File: config.mk
export PLATFORM = ihp-sg13g2
export DESIGN_NAME = pipeline_ctrl
export DESIGN_NICKNAME = d
export VERILOG_FILES = /design/src/rtl/cpu_types_pkg.sv /design/src/rtl/sat_counter.sv /design/src/rtl/pipeline_ctrl.sv
export SDC_FILE = /design/constraint.sdc
export NUM_CORES = 1
export LEC_CHECK = 0
export ABC_AREA = 0
export BUFFER_PORTS_ARGS = -buffer_cell sg13g2_buf_4
export CORE_ASPECT_RATIO = 0.9
export CORE_UTILIZATION = 29
export DETAILED_ROUTE_END_ITERATION = 10
export GPL_TIMING_DRIVEN = 0
export MAX_ROUTING_LAYER = Metal4
export SYNTH_ARGS = -nofsm -noshare
export SYNTH_HDL_FRONTEND = slang
export SYNTH_HIERARCHICAL = 1
export SYNTH_SLANG_ARGS = --single-unit
export TNS_END_PERCENT = 30
File: constraint.sdc
create_clock -name CLK -period 1.89 [get_ports CLK]
set_input_delay 0.2835 -clock CLK [delete_from_list [all_inputs] [get_ports CLK]]
set_output_delay 0.2835 -clock CLK [all_outputs]
set_load 0.05 [all_outputs]
File: src/rtl/cpu_types_pkg.sv
// Shared CPU types: register index, instruction word, instruction field
// positions and the pipeline controller state and control-bundle types.
package cpu_types_pkg;

    localparam int WORD_W = 32;
    localparam int REG_W  = 5;

    typedef logic [REG_W-1:0]  regbits_t;
    typedef logic [WORD_W-1:0] word_t;

    // Source register fields of an R/I-type instruction word.
    localparam int RS_MSB = 25;
    localparam int RS_LSB = 21;
    localparam int RT_MSB = 20;
    localparam int RT_LSB = 16;

    typedef enum logic [1:0] {
        IDLE    = 2'd0,
        RUN     = 2'd1,
        MEMWAIT = 2'd2,
        HALT    = 2'd3
    } pctrl_state_t;

    // Everything the controller drives into the latch bank in one cycle.
    typedef struct packed {
        logic pc_en;
        logic en_1;
        logic en_2;
        logic en_3;
        logic en_4;
        logic flush_1;
        logic flush_2;
        logic flush_3;
    } pctrl_ctl_t;

    function automatic regbits_t rs_field(input word_t instr);
        return instr[RS_MSB:RS_LSB];
    endfunction

    function automatic regbits_t rt_field(input word_t instr);
        return instr[RT_MSB:RT_LSB];
    endfunction

endpackage

File: src/rtl/sat_counter.sv
// Up-counter that sticks at all-ones instead of wrapping; synchronous clear.
module sat_counter #(
    parameter int W = 16
) (
    input  logic         CLK,
    input  logic         nRST,
    input  logic         inc,
    input  logic         clear,
    output logic [W-1:0] q
);

    localparam logic [W-1:0] ONE = W'(1);

    // Count register: clear wins over increment, increment stops at all-ones.
    always_ff @(posedge CLK or negedge nRST) begin
        if (!nRST) begin
            q <= '0;
        end else if (clear) begin
            q <= '0;
        end else if (inc && (q != '1)) begin
            q <= q + ONE;
        end
    end

endmodule

File: src/rtl/pipeline_ctrl.sv
// Control end of the five-stage pipeline register bank: latch enables,
// bubble strobes, PC enable, halt drain and stall/flush performance counters.
module pipeline_ctrl
    import cpu_types_pkg::*;
#(
    parameter int CNT_W = 16
) (
    input  logic             CLK,
    input  logic             nRST,
    input  logic             ihit,
    input  logic             dhit,
    input  logic [31:0]      instr_id,
    input  logic             ex_dren,
    input  logic [4:0]       ex_wsel,
    input  logic             mem_dren,
    input  logic             mem_dwen,
    input  logic             mem_redirect,
    input  logic             wb_halt,
    output logic             pc_en,
    output logic             en_1,
    output logic             en_2,
    output logic             en_3,
    output logic             en_4,
    output logic             flush_1,
    output logic             flush_2,
    output logic             flush_3,
    output logic             halted,
    output logic [CNT_W-1:0] stall_cnt,
    output logic [CNT_W-1:0] flush_cnt
);

    pctrl_state_t state;
    pctrl_state_t next_state;
    pctrl_ctl_t   ctl;

    logic dreq;
    logic freeze;
    logic lu;
    logic active;
    logic halt_now;
    logic stall_inc;
    logic flush_inc;
    logic cnt_clear;
    logic unused_instr_bits;

    // Only the rs/rt fields matter for hazard detection.
    assign unused_instr_bits = ^{instr_id[31:26], instr_id[15:0]};

    // A data access still outstanding freezes every latch and the PC.
    assign dreq   = mem_dren | mem_dwen;
    assign freeze = dreq & ~dhit;

    // Load in EX feeding the instruction in ID; rt is compared for every
    // opcode, so some non-readers of rt stall needlessly but never wrongly.
    assign lu = ex_dren && (ex_wsel != '0) &&
                ((ex_wsel == rs_field(instr_id)) || (ex_wsel == rt_field(instr_id)));

    // MEMWAIT evaluates exactly like RUN; it only records that we are frozen.
    assign active   = (state == RUN) || (state == MEMWAIT);
    assign halt_now = (state == HALT) || (active && wb_halt);

    // State register.
    // NOTE: sequential state uses non-blocking assignment so every flop samples
    // pre-edge values regardless of block evaluation order.
    always_ff @(posedge CLK or negedge nRST) begin
        if (!nRST) begin
            state <= IDLE;
        end else begin
            state <= next_state;
        end
    end

    // Next-state: leave IDLE after reset, track freeze, latch halt forever.
    always_comb begin
        next_state = state;
        case (state)
            IDLE: next_state = RUN;
            RUN, MEMWAIT: begin
                if (wb_halt) begin
                    next_state = HALT;
                end else if (freeze) begin
                    next_state = MEMWAIT;
                end else begin
                    next_state = RUN;
                end
            end
            HALT:    next_state = HALT;
            default: next_state = IDLE;
        endcase
    end

    // Outputs: priority halt > freeze > redirect > load-use > ifetch miss > normal.
    // NOTE: every combinational output gets a default first so no path can
    // leave it unassigned and infer a latch.
    always_comb begin
        ctl       = '0;
        flush_inc = 1'b0;
        if (active && !halt_now) begin
            if (freeze) begin
                ctl = '0;
            end else if (mem_redirect) begin
                ctl       = '1;
                flush_inc = 1'b1;
            end else if (lu) begin
                ctl.en_2    = 1'b1;
                ctl.en_3    = 1'b1;
                ctl.en_4    = 1'b1;
                ctl.flush_2 = 1'b1;
            end else if (!ihit) begin
                ctl.en_1    = 1'b1;
                ctl.en_2    = 1'b1;
                ctl.en_3    = 1'b1;
                ctl.en_4    = 1'b1;
                ctl.flush_1 = 1'b1;
            end else begin
                ctl.pc_en = 1'b1;
                ctl.en_1  = 1'b1;
                ctl.en_2  = 1'b1;
                ctl.en_3  = 1'b1;
                ctl.en_4  = 1'b1;
            end
        end
    end

    assign pc_en   = ctl.pc_en;
    assign en_1    = ctl.en_1;
    assign en_2    = ctl.en_2;
    assign en_3    = ctl.en_3;
    assign en_4    = ctl.en_4;
    assign flush_1 = ctl.flush_1;
    assign flush_2 = ctl.flush_2;
    assign flush_3 = ctl.flush_3;
    assign halted  = (state == HALT);

    // Any active cycle that holds the PC is a stall; a redirect always moves it.
    assign stall_inc = active & ~ctl.pc_en;
    assign cnt_clear = (state == IDLE);

    sat_counter #(.W(CNT_W)) u_stall_cnt (
        .CLK   (CLK),
        .nRST  (nRST),
        .inc   (stall_inc),
        .clear (cnt_clear),
        .q     (stall_cnt)
    );

    sat_counter #(.W(CNT_W)) u_flush_cnt (
        .CLK   (CLK),
        .nRST  (nRST),
        .inc   (flush_inc),
        .clear (cnt_clear),
        .q     (flush_cnt)
    );

endmodule

# Word-level counts from Yosys, hierarchy flattened
# Index checks and enable logic that the tools add are counted.
# word_totals
ff_bits,34
input_bits,46
wordCells,50
out_inout_bits,41
# classes
eq_ne,7
bitwise,5
addsub,2
mux,18
reduce_logical,15
# op_table
op,count
$mux 16,4
$add 16x1->16 const B,2
$ne 16x16->1 const B,2
$mux 8,2
$eq 5x5->1,2
$mux 1,7
$mux 7,1
$logic_and 1x1->1,6
$mux 2,3
$pmux 2 s3,1
$reduce_bool 5->1,1
$eq 2x2->1 const B,2
$reduce_bool 2->1,2
$logic_or 1x1->1,3
$and 1x1->1,2
$eq 2x1->1 const B,1
$logic_not 2->1,1
$not 1->1,2
$reduce_or 2->1,1
$logic_not 1->1,1
$or 1x1->1,1

# Logic depth before layout (Yosys ltp)
# Gate-level depths: netlist (run 1).
# logic_depth
ltp_word,12
ltp_mapped,9
ltp_nobuf,9

# Cells and area by module
# Netlist (run 1), hierarchy kept.
# modules_own_cells
mod,cells_per_inst,n_inst,area_each_um2,seq_area_each_um2
sat_counter,89,2,1466.0,783.8
pipeline_ctrl,45,1,553.4,98.0

# Worst setup path after synthesis (run 1)
# Ideal clock, no wire load.
# synth_path
path_type,input to register
start,in mem_dren
end,reg u_flush_cnt.q[13]
n_path_buf,0
slack_ns,-0.129
stages,8
t_required_ns,1.768
setup_ns,0.122
arrival_time_ns,1.897
path_cell_list,nor2_1 > nor2_1 > or3_1 > nor2_1 > nand3_1 > nor4_2 > and3_1 > mux2_1
# synth_between
elab_chain_len,6
# synth_lines
element,line,text
"start, declared",pipeline_ctrl.sv:15,"input logic mem_dren,"
$or 1x1->1,pipeline_ctrl.sv:50,assign dreq = mem_dren | mem_dwen;
$and 1x1->1,pipeline_ctrl.sv:51,assign freeze = dreq & ~dhit;
$mux 1,pipeline_ctrl.sv:99,if (freeze) begin
$mux 1,pipeline_ctrl.sv:98,if (active && !halt_now) begin
$logic_and 1x1->1,sat_counter.sv:20,end else if (inc && (q != '1)) begin
$reduce_bool 2->1 (no source line),--,
"end signal, assigned",sat_counter.sv:21,q <= q + ONE;
"end, declared",sat_counter.sv:9,output logic [W-1:0] q
# Every way passes these cells.
# A chain may end at the register's enable or synchronous reset.

# Worst setup path in the final report (run 1)
# layout_path
start,reg state[0]
end,reg u_flush_cnt.q[13]
# layout_between
elab_chain_len,9
elab_cells_between_ends,13
cone_classes,eq/ne (3); mux (2); reduce/logical (8)
# layout_lines
element,line,text
"start, declared",pipeline_ctrl.sv:32,pctrl_state_t state;
"start signal, assigned",pipeline_ctrl.sv:69,state <= next_state;
$eq 2x1->1 / $eq 2x2->1 (equally long branches),pipeline_ctrl.sv:59,assign active = (state == RUN) || (state == MEMWAIT);
$logic_or 1x1->1,pipeline_ctrl.sv:59,
$logic_and 1x1->1,pipeline_ctrl.sv:60,assign halt_now = (state == HALT) || (active && wb_halt);
$logic_or 1x1->1,pipeline_ctrl.sv:60,
$logic_not 1->1,pipeline_ctrl.sv:98,
$logic_and 1x1->1,pipeline_ctrl.sv:98,
$mux 1,pipeline_ctrl.sv:98,
$logic_and 1x1->1,sat_counter.sv:20,
$reduce_bool 2->1 (no source line),--,
# Several ways; a longest one is shown, not always the timed one.

==> results.yml, run 1 <==
floorplanning:
  num_rows: 27
  die_h_um: 139
  dieArea_um2: 20900
  core_um2: 11800
  die_x_um: 151
  initial_core_util_pct: 29.6
  tapCellCount: 0
  io_pins: 87
sta:
  drv_fanout: 0
  fin_crit_ns: 1.75
  final.setup_skew_ns: 0.00638
  finalSetupViolations: 0
  slew_headroom_pct: 85.4
  worst_pin_slew_ns: 0.367
  fin_tns_setup_ns: 0
  maxSlewViolCount: 0
  fin_crit_sh_pct: 92.5
  rsz0062_at_grt: "true"
  setup_ws_ns: 0.143
  fmax_mhz: 572
  hold_ws_ns: 0.271
  hold_viol_final: 0
final_layout:
  syn_to_final_growth_pct: 33.7
  fin_cells: 312
  utilization_pct: 39.6
  antenna_cells: 0
  drive_gt1_share_pct: 25.6
  finalNetCount: 354
  nFillCells: 734
clocking:
  htreeDepth: 3
  path_clk_slew_ns: 0.04
  cts_tree: "done"
  clkLatencyLatePin_ns: 0.22
  cts_max_path_buffers: 2
  cts_buffers: 9
  cts_hold_buf: 0
  ctsRootBufferMaster: "buf_4"
  numClockSinks: 34
power:
  power.switching_uw: 272
  netSwitchingFraction_pct: 18.2
  p_int_mw: 1.22
  p_seq_share_pct: 66.6
  pwr-share-clk_pct: 24.5
  power_frac_comb_pct: 8.8
  leakage_nw: 472
  ir_drop_uv: 3300
  power_density_nw_per_um2: 320
logic_synthesis:
  syn_nets: 269
  syn_area_per_cell_um2: 15.6
  synthTopCellsByArea: "dfrbpq_1 (48%), a21oi_1 (8.8%), nor3_1 (6.5%)"
  yosysTopAreaCellShare_pct: 47.8
  synth_area_um2: 3490
  postSynthCellCount: 223
  synth_ff_type: "dfrbpq_1"
  synth-seq-cells: 34
  yosysWarnings: 5
  synth_top_area_cell: "dfrbpq_1"
  seq_area_frac_synth_pct: 47.8
  synth.distinct_cells: 24
global_route:
  antenna_found_initial: 0
  grt_max_degree: 9
  grt_pass1_vias: 1914
  grt_pass1_wl_um: 12700
  grt.overflow.total: 0
  track_usage_pct: 7.35
place:
  post-place-ws_ns: -0.263
  gp_congestion: 0.736
  dp_hpwl_um: 6120
  port-buffer-count: 64
  dp.cells: 295
drt:
  drt-initial-drc-count: 106
  drcViolationCount: 0
  drtPass1Iterations: 4
  viasPerCell: 6.07
  final_antenna_net_count: 0
  finalWirelength_um: 7840
  wl_per_cell_um: 25.1
  dr_total_vias: 1895
critical_path:
  startpoint_type: "flop"
  critical_path_required_ns: 1.99
  crit_path_end_kind: "flop"
  arrival_ns: 1.85
  worstSetupPathType: "reg -> reg"
  cp_max_fo: 6
run:
  drv_cap: 0
worst_hold_path:
  hold_path.class: "in -> reg"
status:
  status: "finished clean"
[worst paths after layout]
path | start | endpoint | slack, ns | cells after the start
setup / recovery | state[0] | u_flush_cnt/q[13] | 0.14 | 7
max in group asynchronous | nRST | u_flush_cnt/q[13] | 0.89 | 4
hold / removal | dhit | state[0] | 0.27 | 2
setup reg to reg | state[0] | u_flush_cnt/q[13] | 0.14 | 7
hold reg to reg | u_flush_cnt/q[11] | u_flush_cnt/q[11] | 0.31 | 2
min in group asynchronous | nRST | u_stall_cnt/q[9] | 0.42 | 2
[routing by layer]
layer | track usage, % | vias to the layer above | routed length, µm
Metal5 | - | - | 0
Metal1 | - | 997 | -
Metal3 | 8.81 | 27 | 3780
Metal4 | 0.0427 | 0 | 130
Metal2 | 12.8 | 871 | 3930
[area by class of cell]
| cell class | count | area (µm²) | share of cell area, % |
|---|---|---|---|
| Buffer | 4 | 29.0 | 0.623 |
| Timing Repair Buffer | 74 | 1000 | 21.5 |
| Inverter | 16 | 87.1 | 1.87 |
| Sequential cell | 34 | 1670 | 35.7 |
| Clock inverter | 6 | 32.7 | 0.701 |
| Clock buffer | 9 | 131 | 2.80 |
| Multi-Input combinational cell | 169 | 1710 | 36.7 |
[cell usage in the layout, fill, tap and decap left out, drive strengths merged]
cell type  synthesis  layout
or2                4       4
dfrbpq            34      34
nand2              8       8
inv               16      22
or4                2       2
a221oi             2       2
nor2b             10      10
nand3             10      10
nand4              6       6
and3               4       4
nor3              27      27
nor4               2       2
xor2              10      10
a21oi             34      34
buf                4      87
o21ai             11      11
and4               8       8
or3                2       2
a22oi              1       1
and2               7       7
mux2               2       2
xnor2              1       1
nor2              18      18
[what timing repair did]
| item | 4_1_cts | 5_1_grt |
|---|---|---|
| resized for setup | 0 | 1 |
| pin swaps | 1 | 1 |
| setup buffers | 2 | 0 |
| setup endpoints to repair | 1 | 8 |
[cells in the mapped netlist (all sizes together), types with 4 or more instances]
cell type / number
o21ai: 11
or2: 4
dfrbpq: 34
nand4: 6
inv: 16
and4: 8
nor2: 18
nand2: 8
and3: 4
xor2: 10
and2: 7
nand3: 10
a21oi: 34
buf: 4
nor2b: 10
nor3: 27
[state kept, by name (all words and copies together), names as in the netlist]
name,count
u_flush_cnt/q,16
u_stall_cnt/q,16
state,2
[kinds of logic after synthesis]
group | after synthesis | share of synthesized area (%)
buffers and inverters | 20 | 3.33
XOR/XNOR | 11 | 4.58
AND/OR/NAND/NOR | 108 | 30.4
flip-flops | 34 | 47.8
multiplexers | 2 | 1.04
AO/OA/AOI/OAI | 48 | 12.9
[worst max-delay path, stage by stage (launching register included)]
cell,delay [ns]
dfrbpq_1,0.22
xnor2_1,0.15
or3_1,0.20
nor2_2,0.15
nand3_1,0.27
nor4_2,0.28
and3_1,0.21
mux2_1,0.16
[power groups by stage]
stage	clock (mW)	sequential, mW	combinational, mW
finish	0.366	0.994	0.132
detailed placement	0	1.01	0.134
floorplan	0	1.04	0.0288
global route	0.413	0.996	0.142
global placement	0	1.00	0.130
CTS	0.377	0.994	0.134
[through the flow]
step | total power [mW] | instance area, µm²
2_1_floorplan | 1.06 | 3490
3_3_place_gp | 1.13 | 4420
3_5_place_dp | 1.14 | 4480
4_1_cts | 1.51 | 4660
5_1_grt | 1.55 | 4660
6_report | 1.49 | 4660
Power figures use the tool's default switching activity.
==> inputs of run 2 (changes only) <==
==> constraint.sdc (replaced) <==
create_clock -name CLK -period 1.8 [get_ports CLK]
set_input_delay 0.27 -clock CLK [delete_from_list [all_inputs] [get_ports CLK]]
set_output_delay 0.27 -clock CLK [all_outputs]
set_load 0.05 [all_outputs]
==> results.yml, run 2 (synthesis gave the netlist of run 1 again) <==
status:
  status: "finished clean"
power:
  total_power_mw: 1.57
  ir_drop_uv: 3470
  power_density_nw_per_um2: 334
  leakage_nw: 470
global_route:
  grt.busiest_layer: "Metal2"
  track_usage_pct: 7.35
  grt_pass1_wl_um: 12700
  grt.overflow.total: 0
  grt_pass1_vias: 1915
  grtUsagemetal2_pct: 12.8
  grt_max_degree: 9
  antenna_found_initial: 0
  use_metal3_pct: 8.81
  use_metal4_pct: 0.0427
sta:
  fin_tns_setup_ns: 0
  final.setup_skew_ns: 0.00594
  drv_fanout: 0
  hold_viol_final: 0
  maxSlewViolCount: 0
  fmax_mhz: 594
  finalSetupViolations: 0
  slew_headroom_pct: 85.3
  setup_ws_ns: 0.116
  fin_crit_sh_pct: 93.6
  worst_pin_slew_ns: 0.369
  fin_crit_ns: 1.68
  rsz0062_at_grt: "true"
drt:
  finalWirelength_um: 7880
  viasPerCell: 6.03
  drtPass1Iterations: 5
  dr_total_vias: 1898
  wl_per_cell_um: 25.0
  final_antenna_net_count: 0
  drt-initial-drc-count: 129
  drcViolationCount: 0
floorplanning:
  dieArea_um2: 20900
  die_x_um: 151
  io_pins: 87
  core_um2: 11800
  tapCellCount: 0
  initial_core_util_pct: 29.6
  die_h_um: 139
  num_rows: 27
final_layout:
  fin_cells: 315
  drive_gt1_share_pct: 26.3
  final-seq-area_um2: 1670
  largestRegisters: "u_flush_cnt/q (16), u_stall_cnt/q (16), state (2)"
  nFillCells: 731
  utilization_pct: 40.0
  antenna_cells: 0
  final_cell_mix: "buf_4 (73), dfrbpq_1 (34), a21oi_1 (33)"
  multiInputGateArea_um2: 1730
  syn_to_final_growth_pct: 34.8
  finalNetCount: 357
  layout_commonest_cell: "buf_4"
clocking:
  cts_hold_buf: 0
  ctsRootBufferMaster: "buf_4"
  numClockSinks: 34
  cts_max_path_buffers: 2
  htreeDepth: 3
  cts_buffers: 9
  path_clk_slew_ns: 0.04
  cts_tree: "done"
  clkLatencyLatePin_ns: 0.22
critical_path:
  crit_path_cell_trace: "xnor2_1 -> or3_1 -> nor2_2 -> nand3_1 -> nor4_2 -> buf_2 -> and3_1 -> mux2_1"
  worstSetupPathType: "reg -> reg"
  worst_path_largest_cell_delay_ns: 0.27
  critical_path_required_ns: 1.90
  cpMaxStageDelayCell: "nand3_1"
  cp_max_fo: 6
  critical_path_buf_inv_count: 1
  arrival_ns: 1.79
  crit_family: "simple AND/OR/NAND/NOR gates"
  crit_path_end_kind: "flop"
  startpoint_type: "flop"
place:
  dp_hpwl_um: 6120
  dp.cells: 295
  port-buffer-count: 64
  gp_congestion: 0.736
  post-place-ws_ns: -0.340
worst_hold_path:
  hold_path.class: "in -> reg"
run:
  drv_cap: 0
## run 2: final timing paths
| check | start | endpoint | slack [ns] | cells past startpoint |
|---|---|---|---|---|
| setup / recovery | state[0] | u_flush_cnt/q[13] | 0.12 | 8 |
| hold / removal | dhit | state[0] | 0.26 | 2 |
| hold reg to reg | u_flush_cnt/q[11] | u_flush_cnt/q[11] | 0.31 | 2 |
| max in group asynchronous | nRST | u_flush_cnt/q[13] | 0.80 | 4 |
| setup reg to reg | state[0] | u_flush_cnt/q[13] | 0.12 | 8 |
| min in group asynchronous | nRST | u_stall_cnt/q[9] | 0.41 | 2 |
## run 2: power breakdown
| part | total (mW) | internal (mW) | switching [mW] |
|---|---|---|---|
| sequential | 1.04 | 1.02 | 0.0194 |
| combinational | 0.139 | 0.0633 | 0.0756 |
| clock | 0.385 | 0.193 | 0.191 |
| total | 1.57 | 1.28 | 0.286 |
## run 2: per-layer routing
metal | wire [µm] | share of wire, % | vias to the layer above
Metal2 | 3970 | 50 | 872
Metal1 | - | - | 1003
Metal4 | 123 | 1.6 | 0
Metal3 | 3780 | 48 | 23
Metal5 | 0 | 0 | -
## run 2: final cells by class
class / count / share of cell area, %
flip-flops and latches: 34 / 35.4
inverters: 16 / 1.85
clock buffers: 9 / 2.78
repair buffers: 77 / 21.9
plain buffers: 4 / 0.618
clock inverters: 6 / 0.695
multi-input cells: 169 / 36.8
## run 2: through the flow
step	cell area, µm²	hold WS (ns)
after floorplan	3490	0.297
after global placement	4420	0.293
after detailed placement	4480	0.295
after CTS	4660	0.246
after global routing	4700	0.235
final	4700	0.256
## run 2: worst reg2reg max path: cells and delay by family, from the launching register on
family | cells | stage delay [ns]
buffers and inverters | 1 | 0.14
muxes | 1 | 0.16
xor gates and xnor gates | 1 | 0.15
and+or+nand+nor | 5 | 0.90
DFF | 1 | 0.22
## run 2: what timing repair did
item | in CTS | in global routing
setup endpoints to repair | 5 | 10
setup buffers | 2 | 3
cloned | 0 | 0
resized for setup | 1 | 2
endpoints found under the hold margin | 0 | 0
pin swaps | 1 | 2
